File: src/rtl/nova_io_master_if.sv
// Control-unit handshake and device-bus signals of the Nova I/O master.
// All vectors use Nova bit order: bit 0 is the most significant bit.
interface nova_io_master_if;
  logic         io_req;
  logic [0:15]  io_ir;
  logic [0:15]  io_acin;
  logic         io_busy;
  logic         io_ack;
  logic         io_acwe;
  logic [0:15]  io_acout;
  logic         io_skip;
  logic         io_err;
  logic         bs_stb;
  logic         bs_we;
  logic [0:7]   bs_adr;
  logic [0:15]  bs_dout;
  logic [0:15]  bs_din;

  modport master (
    input  io_req, io_ir, io_acin, bs_din,
    output io_busy, io_ack, io_acwe, io_acout, io_skip, io_err,
           bs_stb, bs_we, bs_adr, bs_dout
  );

  modport slave (
    output io_req, io_ir, io_acin, bs_din,
    input  io_busy, io_ack, io_acwe, io_acout, io_skip, io_err,
           bs_stb, bs_we, bs_adr, bs_dout
  );
endinterface

File: src/rtl/nova_io_master.sv
// Nova I/O bus master: runs NIO/DIx/DOx/SKP as strobed device-bus cycles.
// Optional macro NOVA_IOM_ILLEGAL_EN: non-I/O opcodes complete with io_err, no bus cycle.
module nova_io_master #(
  parameter int unsigned RD_LAT = 1
) (
  input logic              pclk,
  input logic              prst,
  nova_io_master_if.master iom
);
  localparam int unsigned LAT_W = 3;

  typedef enum logic [2:0] {IDLE, XFER, RWAIT, CTRL, DONE} state_t;

  state_t           state_q, state_d;
  logic             accept;
  logic [2:0]       xfer_q, xfer_d;
  logic [1:0]       f_q, f_d;
  logic [5:0]       dev_q, dev_d;
  logic [0:15]      ac_q, ac_d;
  logic             ill_q, ill_d;
  logic [LAT_W-1:0] cnt_q, cnt_d;

  logic             is_rd, is_wr, is_skp;
  logic [1:0]       op;
  logic             skp_hit;
  logic             unused_ir;

  logic             stb_q, stb_d, we_q, we_d;
  logic [0:7]       adr_q, adr_d;
  logic [0:15]      dout_q, dout_d, acout_q, acout_d;
  logic             busy_q, busy_d, ack_q, ack_d, acwe_q, acwe_d;
  logic             skip_q, skip_d, err_q, err_d;

  // Instruction fields are captured once on acceptance and held to completion.
  assign accept    = (state_q == IDLE) && iom.io_req;
  assign xfer_d    = accept ? iom.io_ir[5:7]   : xfer_q;
  assign f_d       = accept ? iom.io_ir[8:9]   : f_q;
  assign dev_d     = accept ? iom.io_ir[10:15] : dev_q;
  assign ac_d      = accept ? iom.io_acin      : ac_q;
  assign unused_ir = ^iom.io_ir[0:4];
`ifdef NOVA_IOM_ILLEGAL_EN
  assign ill_d     = accept ? (iom.io_ir[0:2] != 3'b011) : ill_q;
`else
  assign ill_d     = 1'b0;
`endif

  always_comb begin
    is_rd  = 1'b0;
    is_wr  = 1'b0;
    is_skp = 1'b0;
    op     = 2'b00;
    case (xfer_d)
      3'b001:  begin is_rd = 1'b1; op = 2'b01; end
      3'b011:  begin is_rd = 1'b1; op = 2'b10; end
      3'b101:  begin is_rd = 1'b1; op = 2'b11; end
      3'b010:  begin is_wr = 1'b1; op = 2'b01; end
      3'b100:  begin is_wr = 1'b1; op = 2'b10; end
      3'b110:  begin is_wr = 1'b1; op = 2'b11; end
      3'b111:  is_skp = 1'b1;
      default: op = 2'b00;
    endcase
  end

  // Flags word: bit 0 BUSY, bit 1 DONE.
  always_comb begin
    case (f_d)
      2'b00:   skp_hit = iom.bs_din[0];
      2'b01:   skp_hit = !iom.bs_din[0];
      2'b10:   skp_hit = iom.bs_din[1];
      default: skp_hit = !iom.bs_din[1];
    endcase
  end

  // Next state plus next-cycle output values (outputs are registered with the state).
  always_comb begin
    state_d = state_q;
    cnt_d   = cnt_q;
    acout_d = acout_q;
    skip_d  = 1'b0;
    stb_d   = 1'b0;
    we_d    = 1'b0;
    adr_d   = 8'h00;
    dout_d  = 16'h0000;
    ack_d   = 1'b0;
    acwe_d  = 1'b0;
    err_d   = 1'b0;

    case (state_q)
      IDLE: begin
        if (accept) begin
          if (ill_d)                          state_d = DONE;
          else if (!is_rd && !is_wr && !is_skp) state_d = (f_d != 2'b00) ? CTRL : DONE;
          else                                state_d = XFER;
        end
      end
      XFER: begin
        if (is_wr) begin
          state_d = (f_d != 2'b00) ? CTRL : DONE;
        end else begin
          state_d = RWAIT;
          cnt_d   = LAT_W'(RD_LAT - 32'd1);
        end
      end
      RWAIT: begin
        if (cnt_q == '0) begin
          if (is_rd)  acout_d = iom.bs_din;
          if (is_skp) skip_d  = skp_hit;
          state_d = (is_rd && (f_d != 2'b00)) ? CTRL : DONE;
        end else begin
          cnt_d = cnt_q - LAT_W'(1);
        end
      end
      CTRL:    state_d = DONE;
      DONE:    state_d = IDLE;
      default: state_d = IDLE;
    endcase

    case (state_d)
      XFER: begin
        stb_d  = 1'b1;
        we_d   = is_wr;
        adr_d  = {dev_d, op};
        dout_d = is_wr ? ac_d : 16'h0000;
      end
      CTRL: begin
        stb_d  = 1'b1;
        we_d   = 1'b1;
        adr_d  = {dev_d, 2'b00};
        dout_d = {14'b0, f_d};
      end
      DONE: begin
        ack_d  = 1'b1;
        acwe_d = is_rd && !ill_d;
        err_d  = ill_d;
      end
      default: ;
    endcase
  end

  assign busy_d = (state_d != IDLE);

  always_ff @(posedge pclk) begin
    if (prst) begin
      state_q <= IDLE;
      xfer_q  <= 3'b000;
      f_q     <= 2'b00;
      dev_q   <= 6'h00;
      ac_q    <= 16'h0000;
      ill_q   <= 1'b0;
      cnt_q   <= '0;
      stb_q   <= 1'b0;
      we_q    <= 1'b0;
      adr_q   <= 8'h00;
      dout_q  <= 16'h0000;
      busy_q  <= 1'b0;
      ack_q   <= 1'b0;
      acwe_q  <= 1'b0;
      acout_q <= 16'h0000;
      skip_q  <= 1'b0;
      err_q   <= 1'b0;
    end else begin
      state_q <= state_d;
      xfer_q  <= xfer_d;
      f_q     <= f_d;
      dev_q   <= dev_d;
      ac_q    <= ac_d;
      ill_q   <= ill_d;
      cnt_q   <= cnt_d;
      stb_q   <= stb_d;
      we_q    <= we_d;
      adr_q   <= adr_d;
      dout_q  <= dout_d;
      busy_q  <= busy_d;
      ack_q   <= ack_d;
      acwe_q  <= acwe_d;
      acout_q <= acout_d;
      skip_q  <= skip_d;
      err_q   <= err_d;
    end
  end

  assign iom.bs_stb   = stb_q;
  assign iom.bs_we    = we_q;
  assign iom.bs_adr   = adr_q;
  assign iom.bs_dout  = dout_q;
  assign iom.io_busy  = busy_q;
  assign iom.io_ack   = ack_q;
  assign iom.io_acwe  = acwe_q;
  assign iom.io_acout = acout_q;
  assign iom.io_skip  = skip_q;
  assign iom.io_err   = err_q;
endmodule

File: src/flat_wrapper.sv
// flat-port wrapper written by rule: the top's interface ports become plain ports
module nova_io_master_flat 
#(
  parameter int unsigned RD_LAT = 1
)
  (pclk, prst, iom_io_req, iom_io_ir, iom_io_acin, iom_bs_din, iom_io_busy, iom_io_ack, iom_io_acwe, iom_io_acout, iom_io_skip, iom_io_err, iom_bs_stb, iom_bs_we, iom_bs_adr, iom_bs_dout);
  nova_io_master_if iom_i ();
  input logic pclk;
  input logic prst;
  input wire logic [$bits(iom_i.io_req)-1:0] iom_io_req;
  input wire logic [$bits(iom_i.io_ir)-1:0] iom_io_ir;
  input wire logic [$bits(iom_i.io_acin)-1:0] iom_io_acin;
  input wire logic [$bits(iom_i.bs_din)-1:0] iom_bs_din;
  output wire logic [$bits(iom_i.io_busy)-1:0] iom_io_busy;
  output wire logic [$bits(iom_i.io_ack)-1:0] iom_io_ack;
  output wire logic [$bits(iom_i.io_acwe)-1:0] iom_io_acwe;
  output wire logic [$bits(iom_i.io_acout)-1:0] iom_io_acout;
  output wire logic [$bits(iom_i.io_skip)-1:0] iom_io_skip;
  output wire logic [$bits(iom_i.io_err)-1:0] iom_io_err;
  output wire logic [$bits(iom_i.bs_stb)-1:0] iom_bs_stb;
  output wire logic [$bits(iom_i.bs_we)-1:0] iom_bs_we;
  output wire logic [$bits(iom_i.bs_adr)-1:0] iom_bs_adr;
  output wire logic [$bits(iom_i.bs_dout)-1:0] iom_bs_dout;
  assign iom_i.io_req = iom_io_req;
  assign iom_i.io_ir = iom_io_ir;
  assign iom_i.io_acin = iom_io_acin;
  assign iom_i.bs_din = iom_bs_din;
  assign iom_io_busy = iom_i.io_busy;
  assign iom_io_ack = iom_i.io_ack;
  assign iom_io_acwe = iom_i.io_acwe;
  assign iom_io_acout = iom_i.io_acout;
  assign iom_io_skip = iom_i.io_skip;
  assign iom_io_err = iom_i.io_err;
  assign iom_bs_stb = iom_i.bs_stb;
  assign iom_bs_we = iom_i.bs_we;
  assign iom_bs_adr = iom_i.bs_adr;
  assign iom_bs_dout = iom_i.bs_dout;
  nova_io_master #(.RD_LAT(RD_LAT)) u_core (.pclk(pclk), .prst(prst), .iom(iom_i));
endmodule
File: config.mk
export PLATFORM = ihp-sg13g2
export DESIGN_NAME = nova_io_master_flat
export DESIGN_NICKNAME = d
export VERILOG_FILES = /design/src/rtl/nova_io_master_if.sv /design/src/rtl/nova_io_master.sv /design/src/flat_wrapper.sv
export SDC_FILE = /design/constraint.sdc
export NUM_CORES = 1
export LEC_CHECK = 0
export BUFFER_PORTS_ARGS = -buffer_cell sg13g2_buf_2
export CAP_MARGIN = 20
export CORE_AREA = 20 20 145 148
export DETAILED_ROUTE_END_ITERATION = 16
export DIE_AREA = 0 0 165 168
export GPL_ROUTABILITY_DRIVEN = 0
export SLEW_MARGIN = 20
export SYNTH_ARGS = -nofsm -noshare
export SYNTH_HDL_FRONTEND = slang
export SYNTH_SLANG_ARGS = --single-unit
File: constraint.sdc
create_clock -name pclk -period 1.6 [get_ports pclk]
set_clock_uncertainty 0.1 [all_clocks]
set_input_delay 0.24 -clock pclk [delete_from_list [all_inputs] [get_ports pclk]]
set_output_delay 0.24 -clock pclk [all_outputs]
set_load 0.01 [all_outputs]
; After elaboration in Yosys (flattened, before gate mapping)
; Index checks and enable logic that the tools add are counted.
[word_totals]
regBits = 79
latch_bits = 0
ramBits = 0
mem_bits_ro = 0
inputBits = 51
output_inout_bits = 47
wordCells = 87
memories = 0
[op_classes]
addsub = 1
mul = 0
n_div = 0
magnitude_cmp = 0
eq_ne = 17
n_shift = 0
muxes = 25
bitwise = 4
n_reduce_logical = 25
[op_table]
columns = op, n
row1 = 16-bit two-way mux, 2
row2 = 16-bit one-hot mux with 2 select lines, 1
row3 = 3-bit two-way mux, 9
row4 = 8-bit one-hot mux with 2 select lines, 1
row5 = 3-bit by 2-bit equality test with 1-bit output (second input constant), 5
row6 = 3-bit equality test (second input constant), 5
row7 = 3-bit one-hot mux with 4 select lines, 1
row8 = 2-bit OR reduction, 5
row9 = 3-bit by 1-bit equality test with 1-bit output (second input constant), 3
row10 = 3-bit logical NOT, 2
row11 = 6-bit two-way mux, 1
row12 = 2-bit one-hot mux with 3 select lines, 1
row13 = 3-bit one-hot mux with 2 select lines, 1
row14 = 3-bit AND reduction, 2
row15 = 3-bit OR reduction, 2
row16 = 1-bit logical NOT, 5
row17 = 1-bit two-way mux, 5
row18 = 1-bit logical AND, 4
row19 = 2-bit != test (second input constant), 2
row20 = 1-bit NOT, 4
row21 = 2-bit nonzero test, 2
row22 = 4-bit OR reduction, 1
row23 = 1-bit one-hot mux with 3 select lines, 1
row24 = 3-bit nonzero test, 1
row25 = 6 further kinds, 6

; Logic depth before layout (Yosys ltp)
; Gate-level depths: netlist of run 1.
[depth]
depth_word = 15
mapped_depth = 8

; Worst setup path before layout of run 1
; Ideal clock, no wire load.
[synth_path]
path_type = reg-to-reg
start = register u_core.state_q[0]
end = register u_core.we_q, in the netlist u_core.iom.bs_we
setup_ps = 138
t_arrival_ps = 1085
slack_ps = 277
stages_incl_launch_ff = 9
synth_period_minus_slack_ps = 1323
cell_sequence = dfrbpq_1 > buf_16 > nand2b_2 > nor4_2 > o21ai_1 > buf_4 > buf_8 > a21o_1 > a221oi_1
[synth_via]
elab_chain_len = 14
[synth_rtl]
columns = element, line_no
row1 = from (decl), nova_io_master.sv:14  ; state_t state_q, state_d;
row2 = from (signal assigned), nova_io_master.sv:162  ; state_q <= state_d;
row3 = 3-bit logical NOT, "nova_io_master.sv:35, nova_io_master.sv:88"
row4 = 1-bit logical AND, nova_io_master.sv:35  ; assign accept = (state_q == IDLE) && iom.io_req;
row5 = 3-bit two-way mux, nova_io_master.sv:36  ; assign xfer_d = accept ? iom.io_ir[5:7] : xfer_q;
row6 = 3-bit by 1-bit equality test with 1-bit output (tied with other cells), nova_io_master.sv:52  ; case (xfer_d)
row7 = 3-bit OR reduction (no line), -
row8 = 1-bit two-way mux, nova_io_master.sv:52
row9 = 1-bit logical NOT, nova_io_master.sv:92  ; else if (!is_rd && !is_wr && !is_skp) state_d = (f_d != 2'b00) ? CTRL : DONE;
row10 = 1-bit logical AND (2 in a row), nova_io_master.sv:92
row11 = 3-bit two-way mux, nova_io_master.sv:92
row12 = 3-bit two-way mux, nova_io_master.sv:90  ; if (accept) begin
row13 = 3-bit one-hot mux with 4 select lines, nova_io_master.sv:88  ; case (state_q)
row14 = 3-bit by 2-bit equality test with 1-bit output or 3-bit by 1-bit equality test with 1-bit output (tied branches), nova_io_master.sv:118  ; case (state_d)
row15 = 1-bit one-hot mux with 2 select lines *, nova_io_master.sv:118
row16 = to (signal assigned), nova_io_master.sv:170  ; we_q <= we_d;
row17 = to (decl), nova_io_master.sv:28  ; logic stb_q, stb_d, we_q, we_d;
; Every way passes the cells marked *; elsewhere a longest branch is shown, timed or not.
; A chain may end at the register's enable or synchronous reset.

; Final worst setup path of run 1
[layout_path]
start = register u_core.state_q[0]
end = register u_core.acout_q, in the netlist u_core.iom.io_acout[15]
[layout_via]
elab_chain_len = 7
[layout_rtl]
columns = element, line_no
row1 = 3-bit logical NOT, nova_io_master.sv:35
row2 = 1-bit logical AND, nova_io_master.sv:35
row3 = 3-bit two-way mux, nova_io_master.sv:36
row4 = 3-bit by 1-bit equality test with 1-bit output (tied with other cells), nova_io_master.sv:52
row5 = 3-bit OR reduction (no line), -
row6 = 1-bit two-way mux, nova_io_master.sv:52
row7 = 3-bit AND reduction (no line) *, -
row8 = to (signal assigned), nova_io_master.sv:176  ; acout_q <= acout_d;
row9 = to (decl), nova_io_master.sv:30  ; logic [0:15] dout_q, dout_d, acout_q, acout_d;
; Marks and branches as above.

==> results of run 1 <==
## synthesized netlist by cell type, drive strengths merged
cell type,n,area share
a21o,5,0.010
a21oi,34,0.051
a221oi,8,0.019
a22oi,1,0.0018
and2,25,0.037
and3,17,0.035
buf,20,0.039
dfrbpq,75,0.60
inv,6,0.0054
mux2,15,0.045
nand2,51,0.061
nand2b,2,0.0039
nand3,9,0.013
nor2,15,0.018
nor2b,3,0.0051
nor3,8,0.012
nor4,3,0.0071
o21ai,9,0.013
or2,4,0.0063
or3,2,0.0042
or4,1,0.0024
tiehi,1,0.0012
tielo,1,0.0012
xnor2,1,0.0024
xor2,1,0.0024
## tightest hold or removal path: stages
cell and delay [ns]:
buf_2 0.06, nand2_1 0.03, a21oi_1 0.07
## kinds of logic (layout without fill, tap and decap cells)
| logic type | Yosys count | after routing |
|---|---|---|
| xor+xnor | 2 | 2 |
| mux | 15 | 15 |
| flops | 75 | 75 |
| other cells | 2 | 76 |
| simple gates | 140 | 140 |
| compound gates | 57 | 57 |
| buf+inv | 26 | 167 |
## power by group through the flow
stage          clock network, mW  logic [mW]  registers, mW
2_1_floorplan                  0       0.252           2.72
3_3_place_gp                   0       0.417           2.71
3_5_place_dp                   0       0.424           2.71
6_report                    1.26       0.448           2.69
5_1_grt                     1.37       0.497           2.69
4_1_cts                     1.29       0.445           2.69
## flip-flops by register name, indices dropped and copies added (netlist names)
name,cells
u_core.iom.bs_dout,16
u_core.iom.io_acout,16
u_core.ac_q,14
u_core.iom.bs_adr,8
u_core.dev_q,6
u_core.cnt_q,3
u_core.state_q,3
u_core.xfer_q,3
u_core.f_q,2
u_core.iom.bs_we,1
u_core.iom.io_acwe,1
u_core.iom.io_busy,1
u_core.iom.io_skip,1
## metal layers
metal	vias up	wire (um)
Metal5	-	0
Metal4	0	194
Metal3	43	5382
Metal2	1113	6180
Metal1	1497	-
## metrics by stage
stage | hold WS, ns | instance area [um2] | cells | util
after floorplan | 0.1813 | 6633 | 391 | -
after global placement | 0.1914 | 7546 | 497 | 0.4847
after detailed placement | 0.1970 | 7546 | 497 | 0.4847
after CTS | 0.0004081 | 8178 | 532 | 0.5253
after global routing | 0.001849 | 8188 | 532 | 0.5260
final | 0.004887 | 8188 | 532 | 0.5260
## cell type report
cell class | count | area, um2
clock inverter | 5 | 27.22
sequential | 75 | 3674
tie | 76 | 551.6
inverter | 6 | 32.66
clock buffer | 17 | 391.9
timing repair buffer | 139 | 1363
fill | 894 | 7379
multi-input combinational | 214 | 2148
## final timing paths
path,start,end,depth (start not counted)
setup / recovery,u_core.state_q[0]$_SDFF_PP0_,u_core.iom.io_acout[15]$_SDFFE_PP0P_,7
hold / removal,iom_io_acin[3],u_core.ac_q[12]$_SDFF_PP0_,3
setup reg to reg,u_core.state_q[0]$_SDFF_PP0_,u_core.iom.io_acout[15]$_SDFFE_PP0P_,7
hold reg to reg,u_core.iom.io_acout[1]$_SDFFE_PP0P_,u_core.iom.io_acout[1]$_SDFFE_PP0P_,2
## repair_timing
action                                  CTS  global route
endpoints found under the setup margin    0            12
hold buffers                             13             0
resized for setup                         0             3
setup buffers                             0             0
endpoints found under the hold margin    13             0
==> flow_metrics.env, run 1 <==
export IMPL_status="finished with violations"
export IMPL_violations="fanout limit"
export IMPL_antenna_found_initial=0
export IMPL_grt_usage=0.05845
export IMPL_numCtsBuffers=17
export IMPL_rows=33
export IMPL_min_period_ns=1.471
export IMPL_ant_nets=0
export IMPL_synthXorXnorAreaFrac=0.004762
export IMPL_drv_fanout=1
export IMPL_worstPathCellList="nand2b_2, nor4_2, o21ai_1, buf_2, buf_2, mux2_2, and2_1"
export IMPL_drt_iter0_drc=125
export IMPL_switching_share=0.1737
export IMPL_leakagePower_nw=504.2
export IMPL_synth_cell_types=35
export IMPL_worst_r2r_setup_slack_ns=0.13
export IMPL_grt_busiest_layer="Metal2"
export IMPL_core_area_um2=15570
export IMPL_ys_seq_area_frac=0.6027
export IMPL_maxSlewHeadroom=0.8792
export IMPL_mostFrequentLayoutCell="buf_2"
export IMPL_final_hold_violation_count=0
export IMPL_crit_buf_inv=2
export IMPL_final_cell_mix="94 x buf_2, 75 x dfrbpq_1, 75 x tiehi"
export IMPL_clk_pin_slew_ns=0.03
export IMPL_crit_fanout=8
export IMPL_slowest_delay_ns=0.22
export IMPL_ys_ff_latch=75
export IMPL_h_tree_depth=4
export IMPL_fin_setup_tns_ns=0
export IMPL_metal4_usage=0
export IMPL_clock_sinks=75
export IMPL_metal2_usage=0.1413
export IMPL_comb_power_share=0.102
export IMPL_fin_nets=580
export IMPL_finalMaxSlewViolations=0
export IMPL_drcViolationCount=0
export IMPL_maxClockFrequency_mhz=679.9
export IMPL_rsz0062_at_grt="no"
export IMPL_finalWirelength_um=11760
export IMPL_clockBufferDepth=2
export IMPL_grt_use_metal3=0.09662
export IMPL_dr_pass1_iters=4
export IMPL_dieArea_um2=27720
export IMPL_p_int_mw=3.629
export IMPL_viasPerCell=4.987
export IMPL_dieHeight_um=168
export IMPL_route_vias_total=2653
export IMPL_hold_path_class="input port to register"
export IMPL_crit_type="register to register"
export IMPL_avgSynthCellArea_um2=19.23
export IMPL_cellPowerDensity_nw_per_um2=536.4
export IMPL_yosys_area_share_simple=0.2060
export IMPL_finalPower_mw=4.392
export IMPL_clk_latency_ns=0.33
export IMPL_root_buffer="buf_4"
export IMPL_max_vdd_ir_drop_mv=6.250
export IMPL_start_util=0.3916
export IMPL_grt_ovfl_total=0
export IMPL_portBuffers=91
export IMPL_worst_pin_slew_ns=0.3028
export IMPL_grt_pass1_vias=2757
export IMPL_setup_viol=0
export IMPL_fin_crit_sh=0.9193
export IMPL_start_kind="register"
export IMPL_cpMostUsedCell="buf_2"
export IMPL_cts_tree="done"
export IMPL_cp_slowest_cell="dfrbpq_1"
export IMPL_syn_inst=317
export IMPL_grt_max_degree=17
export IMPL_cp_end_kind="register"
export IMPL_die_x_um=165
export IMPL_grt_pass1_wl_um=17970
export IMPL_syn_area_um2=6096
export IMPL_switching_power_uw=763.0
export IMPL_diodes=0
export IMPL_synth_mux_area_frac=0.04494
export IMPL_pwr_share_seq=0.612
export IMPL_synth_comb_area_leader="simple AND/OR/NAND/NOR gates"
export IMPL_cp_required_ns=1.72
export IMPL_pre_cts_slack_ns=0.08443
export IMPL_io_pins=98
export IMPL_path_delay_family="simple AND/OR/NAND/NOR gates"
export IMPL_routedWlPerCell_um=22.10
export IMPL_final_layout_size_suffix_gt1_frac=0.2312
export IMPL_dp_hpwl_um=9520
export IMPL_p_clk_frac=0.286
export IMPL_cp_arrival_ns=1.59
export IMPL_max_cap_violations=0
export IMPL_syn2layout_area_growth_pct=34.32
export IMPL_ys_warn_count=1
export IMPL_synth_compound_area_share=0.09523
export IMPL_tapCellCount=0
export IMPL_post_route_worst_setup_slack_ns=0.1291
Note: power is estimated with default switching activity, not from simulation.
==> run 2: changes to the inputs <==
Clock period 1.6 ns to 1.9 ns, I/O delays scaled along.
==> run 2 against run 1 <==
  * Final area decreased by 4.0%
  * Combinational power decreased by 27%
  * The run still ends with fanout limit unresolved
  * Via count decreased by 3.0%
  * Final cell count decreased by 3.9%
  * Total power decreased by 17%
  * Worst hold slack improved by 0.035 ns
  * Sequential share of layout area increased by 1.9 points
  * Flip-flop and latch count unchanged
  * Register-to-register slack improved by 0.18 ns
  * Die area unchanged
  * Critical path depth decreased by 1
==> flow_metrics.env, run 2 (synthesized netlist as in run 1, its figures left out) <==
export IMPL_worst_pin_slew_ns=0.3080
export IMPL_fin_nets=559
export IMPL_grt_usage=0.05748
export IMPL_rsz0062_at_grt="no"
export IMPL_ff2ff_path_depth=6
export IMPL_cp_required_ns=2.01
export IMPL_r2r_start="u_core.state_q[0]$_SDFF_PP0_"
export IMPL_fillers=912
export IMPL_worstPathCellList="buf_1, inv_1, nor4_1, a22oi_1, o21ai_1, and2_1"
export IMPL_drcViolationCount=0
export IMPL_ant_nets=0
export IMPL_cp_arrival_ns=1.70
export IMPL_diodes=0
export IMPL_drt_metal2_wl_um=5897
export IMPL_crit_type="register to register"
export IMPL_cts_tree="done"
export IMPL_clk_latency_ns=0.33
export IMPL_rows=33
export IMPL_finalMaxSlewViolations=0
export IMPL_leakagePower_nw=516.5
export IMPL_io_pins=98
export IMPL_fin_area_um2=7858
export IMPL_maxSlewHeadroom=0.8772
export IMPL_die_x_um=165
export IMPL_portBuffers=91
export IMPL_fin_crit_sh=0.8361
export IMPL_max_cap_violations=0
export IMPL_wl_metal3_um=5295
export IMPL_min_period_ns=1.589
export IMPL_drv_fanout=1
export IMPL_grt_max_degree=17
export IMPL_final_layout_size_suffix_gt1_frac=0.2290
export IMPL_critPathCapture="u_core.iom.bs_adr[1]$_SDFF_PP0_"
export IMPL_syn2layout_area_growth_pct=28.90
export IMPL_cts_hold_buf=0
export IMPL_r2r_end="u_core.iom.bs_adr[1]$_SDFF_PP0_"
export IMPL_start_util=0.3916
export IMPL_setup_viol=0
export IMPL_max_vdd_ir_drop_mv=5.130
export IMPL_core_area_um2=15570
export IMPL_hold_path_class="input port to register"
export IMPL_grt_pass1_wl_um=17550
export IMPL_status="finished with violations"
export IMPL_numCtsBuffers=17
export IMPL_dieHeight_um=168
export IMPL_violations="fanout limit"
export IMPL_dpl_cell_area_um2=7439
export IMPL_tapCellCount=0
export IMPL_worst_r2r_setup_slack_ns=0.31
export IMPL_post_layout_nonfiller_instances=511
export IMPL_hold_slack_ns=0.04016
export IMPL_final_cell_mix="93 x buf_2, 75 x dfrbpq_1, 75 x tiehi"
export IMPL_h_tree_depth=4
export IMPL_placed_cells=489
export IMPL_drt_iter0_drc=89
export IMPL_cp_slowest_cell="a22oi_1"
export IMPL_dieArea_um2=27720
export IMPL_clock_sinks=75
export IMPL_metal4WireLength_um=186
export IMPL_crit_buf_inv=2
export IMPL_antenna_found_initial=0
export IMPL_finalWirelength_um=11380
export IMPL_viasPerCell=5.037
export IMPL_cts_setup_buffers=0
export IMPL_start_kind="register"
export IMPL_grt_pass1_vias=2765
export IMPL_final_hold_violation_count=0
export IMPL_dp_hpwl_um=9348
export IMPL_grt_ovfl_total=0
export IMPL_mostFrequentLayoutCell="buf_2"
export IMPL_post_cts_resized=0
export IMPL_path_delay_family="compound AO/OA/AOI/OAI gates"
export IMPL_clk_pin_slew_ns=0.03
export IMPL_cp_end_kind="register"
export IMPL_slowest_delay_ns=0.27
export IMPL_routedWlPerCell_um=22.27
export IMPL_cp_depth=6
export IMPL_route_vias_total=2574
export IMPL_fin_setup_tns_ns=0
export IMPL_maxClockFrequency_mhz=629.5
export IMPL_clockBufferDepth=2
export IMPL_root_buffer="buf_4"
export IMPL_crit_fanout=8
export IMPL_dr_pass1_iters=4
export IMPL_cellPowerDensity_nw_per_um2=463.3
export IMPL_cp_startpoint="u_core.state_q[0]$_SDFF_PP0_"
-- run 2: area by class of cell --
type | instances | area [um2] | area share
clock inverter | 5 | 27.22 | 0.003463
multi-input combinational | 214 | 2139 | 0.2722
clock buffer | 17 | 391.9 | 0.04987
sequential | 75 | 3674 | 0.4676
inverter | 6 | 32.66 | 0.004156
tie | 76 | 551.6 | 0.07019
timing repair buffer | 118 | 1041 | 0.1325
-- run 2: per-stage QoR --
step / util / total power, mW / setup slack [ns]
after floorplan: - / 2.500 / 0.5773
after global placement: 0.4779 / 2.604 / 0.2957
after detailed placement: 0.4779 / 2.611 / 0.3024
after CTS: 0.5048 / 3.671 / 0.3245
after global routing: 0.5048 / 3.778 / 0.1791
final: 0.5048 / 3.641 / 0.3115
-- run 2: tightest hold or removal path: stages --
cell	delay (ns)
buf_2	0.06
nand3_1	0.03
a221oi_1	0.05
-- run 2: worst min path at each step --
stage / startpoint / endpoint / slack, ns / cells after the start
6_report: iom_io_acin[0] / u_core.iom.bs_dout[15]$_SDFF_PP0_ / 0.04 / 3
5_1_grt: iom_io_acin[1] / u_core.iom.bs_dout[14]$_SDFF_PP0_ / 0.02 / 3
2_1_floorplan: u_core.dev_q[4]$_SDFF_PP0_ / u_core.dev_q[4]$_SDFF_PP0_ / 0.18 / 2
4_1_cts: iom_io_acin[0] / u_core.iom.bs_dout[15]$_SDFF_PP0_ / 0.03 / 3
3_5_place_dp: u_core.ac_q[0]$_SDFF_PP0_ / u_core.ac_q[0]$_SDFF_PP0_ / 0.20 / 2
3_3_place_gp: u_core.iom.io_acout[1]$_SDFFE_PP0P_ / u_core.iom.io_acout[1]$_SDFFE_PP0P_ / 0.19 / 2
-- run 2: report_power, final --
part	internal (mW)	total (mW)	switching [mW]
Sequential	2.24	2.26	0.0206
Clock	0.642	1.05	0.409
Combinational	0.130	0.327	0.197
-- run 2: layer usage --
metal / part of all wire / GRT usage
Metal2: 0.52 / 0.1345
Metal3: 0.47 / 0.09855
Metal4: 0.016 / 0
Metal5: 0 / 0
==> run 3: changes to the inputs <==
Clock period 1.9 ns to 1.5 ns, I/O delays scaled along.
==> run 3 against run 2 <==
  * The flow still finishes with violations (fanout limit)
  * Total power up 29%
  * Register-to-register slack worse by 0.24 ns
  * Flip-flop and latch count unchanged
  * Count of clock-buffer cells in the layout unchanged
  * Wire length up 7.9%
  * Clock power up 28%
  * Combinational power up 53%
  * Worst setup slack worse by 0.25 ns
  * Worst hold slack worse by 0.037 ns
  * Final cell count up 6.8%
  * Sequential power up 27%
  * Global-route usage up 0.38 points
==> flow_metrics.env, run 3 (synthesized netlist as in run 1, its figures left out) <==
export IMPL_cellPowerDensity_nw_per_um2=562.1
export IMPL_numCtsBuffers=17
export IMPL_rows=33
export IMPL_drt_iter0_drc=105
export IMPL_crit_buf_inv=4
export IMPL_worstPathCellList="dlygate4sd3_1, buf_2, and2_1, nor4_2, o21ai_1, buf_2, buf_2, mux2_1, and2_1"
export IMPL_dp_hpwl_um=9671
export IMPL_status="finished with violations"
export IMPL_fin_setup_tns_ns=0
export IMPL_antenna_found_initial=0
export IMPL_crit_fanout=6
export IMPL_slowest_delay_ns=0.37
export IMPL_mostFrequentLayoutCell="buf_2"
export IMPL_start_kind="input port"
export IMPL_cp_required_ns=1.61
export IMPL_leakagePower_nw=494.5
export IMPL_cp_arrival_ns=1.55
export IMPL_dr_pass1_iters=4
export IMPL_io_pins=98
export IMPL_core_area_um2=15570
export IMPL_dieHeight_um=168
export IMPL_min_period_ns=1.437
export IMPL_grt_pass1_wl_um=19180
export IMPL_final_layout_size_suffix_gt1_frac=0.2308
export IMPL_hold_slack_ns=0.003323
export IMPL_finalMaxSlewViolations=0
export IMPL_portBuffers=91
export IMPL_finalWirelength_um=12280
export IMPL_dieArea_um2=27720
export IMPL_clockBufferDepth=2
export IMPL_pre_cts_slack_ns=-0.3054
export IMPL_cts_tree="done"
export IMPL_cp_slowest_cell="dlygate4sd3_1"
export IMPL_clock_sinks=75
export IMPL_path_delay_family="buffers and inverters"
export IMPL_final_cell_mix="95 x buf_2, 75 x dfrbpq_1, 75 x tiehi"
export IMPL_violations="fanout limit"
export IMPL_max_cap_violations=0
export IMPL_routedWlPerCell_um=22.49
export IMPL_cp_end_kind="register"
export IMPL_grt_ovfl_total=0
export IMPL_grt_pass1_vias=2956
export IMPL_max_vdd_ir_drop_mv=6.599
export IMPL_crit_type="input port to register"
export IMPL_worst_pin_slew_ns=0.2570
export IMPL_die_x_um=165
export IMPL_fin_crit_sh=0.9581
export IMPL_tapCellCount=0
export IMPL_clk_pin_slew_ns=0.03
export IMPL_post_route_worst_setup_slack_ns=0.06290
export IMPL_start_util=0.3916
export IMPL_h_tree_depth=4
export IMPL_setup_viol=0
export IMPL_grt_max_degree=17
export IMPL_viasPerCell=5.097
export IMPL_post_layout_nonfiller_instances=546
export IMPL_drv_fanout=1
export IMPL_fin_nets=594
export IMPL_maxClockFrequency_mhz=695.8
export IMPL_maxSlewHeadroom=0.8975
export IMPL_syn2layout_area_growth_pct=37.38
export IMPL_cpMostUsedCell="buf_2"
export IMPL_drcViolationCount=0
export IMPL_clk_latency_ns=0.33
export IMPL_diodes=0
export IMPL_ant_nets=0
export IMPL_route_vias_total=2783
export IMPL_hold_path_class="input port to register"
export IMPL_final_hold_violation_count=0
export IMPL_grt_usage=0.06128
export IMPL_placed_cells=498
export IMPL_root_buffer="buf_4"
## run 3: cell count changes in the layout (fill, tap and decap cells not counted), sizes merged
| cell | delta |
|---|---|
| buf | +14 |
| dlygate4sd3 | +21 |
## run 3: where the power goes
group          internal [mW]  switching (mW)
registers               2.84          0.0273
clock network          0.812           0.528
logic                  0.230           0.269
## run 3: path summary, 6_finish.rpt
kind | start | end | slack, ns | cells after the start
worst min-delay path | iom_io_acin[12] | u_core.ac_q[3]$_SDFF_PP0_ | 0.003 | 3
worst max register to register | u_core.state_q[1]$_SDFF_PP0_ | u_core.iom.bs_we$_SDFF_PP0_ | 0.07 | 5
worst min register to register | u_core.iom.io_acout[1]$_SDFFE_PP0P_ | u_core.iom.io_acout[1]$_SDFFE_PP0P_ | 0.20 | 2
worst max-delay path | iom_io_ir[10] | u_core.iom.io_acout[11]$_SDFFE_PP0P_ | 0.06 | 9
## run 3: final cells by class
class,count,area (um2)
Fill cell,890,7192
Sequential cell,75,3674
Multi-Input combinational cell,214,2152
Timing Repair Buffer,153,1546
Tie cell,76,551.6
Clock buffer,17,391.9
Inverter,6,32.66
Clock inverter,5,27.22
## run 3: worst register-to-register path, delay by kind of cell (launching register included)
family | cells | stage delay (ns)
buffers and inverters | 1 | 0.14
AND/OR/NAND/NOR | 2 | 0.45
flip-flops | 1 | 0.20
AO/OA/AOI/OAI | 2 | 0.39
## run 3: timing repair
| item | CTS | global route |
|---|---|---|
| gates resized for setup | 2 | 6 |
| setup endpoints to repair | 21 | 29 |
| hold buffers | 21 | 0 |
| setup buffers | 0 | 6 |
| pin swaps | 0 | 2 |
| hold endpoints to repair | 20 | 0 |
## run 3: through the flow
| step | area (um2) | power, mW | utilization |
|---|---|---|---|
| after CTS | 8305 | 4.724 | 0.5335 |
| final | 8375 | 4.708 | 0.5380 |
| after global routing | 8375 | 4.879 | 0.5380 |
| after floorplan | 6633 | 3.166 | - |
| after detailed placement | 7544 | 3.341 | 0.4846 |
| after global placement | 7530 | 3.326 | 0.4837 |
## run 3: routing by layer
metal	vias up	GRT usage	wire, um
Metal3	53	0.1015	5527
Metal4	0	0	181
Metal2	1209	0.1478	6570
Metal5	-	0	0
Metal1	1521	-	-
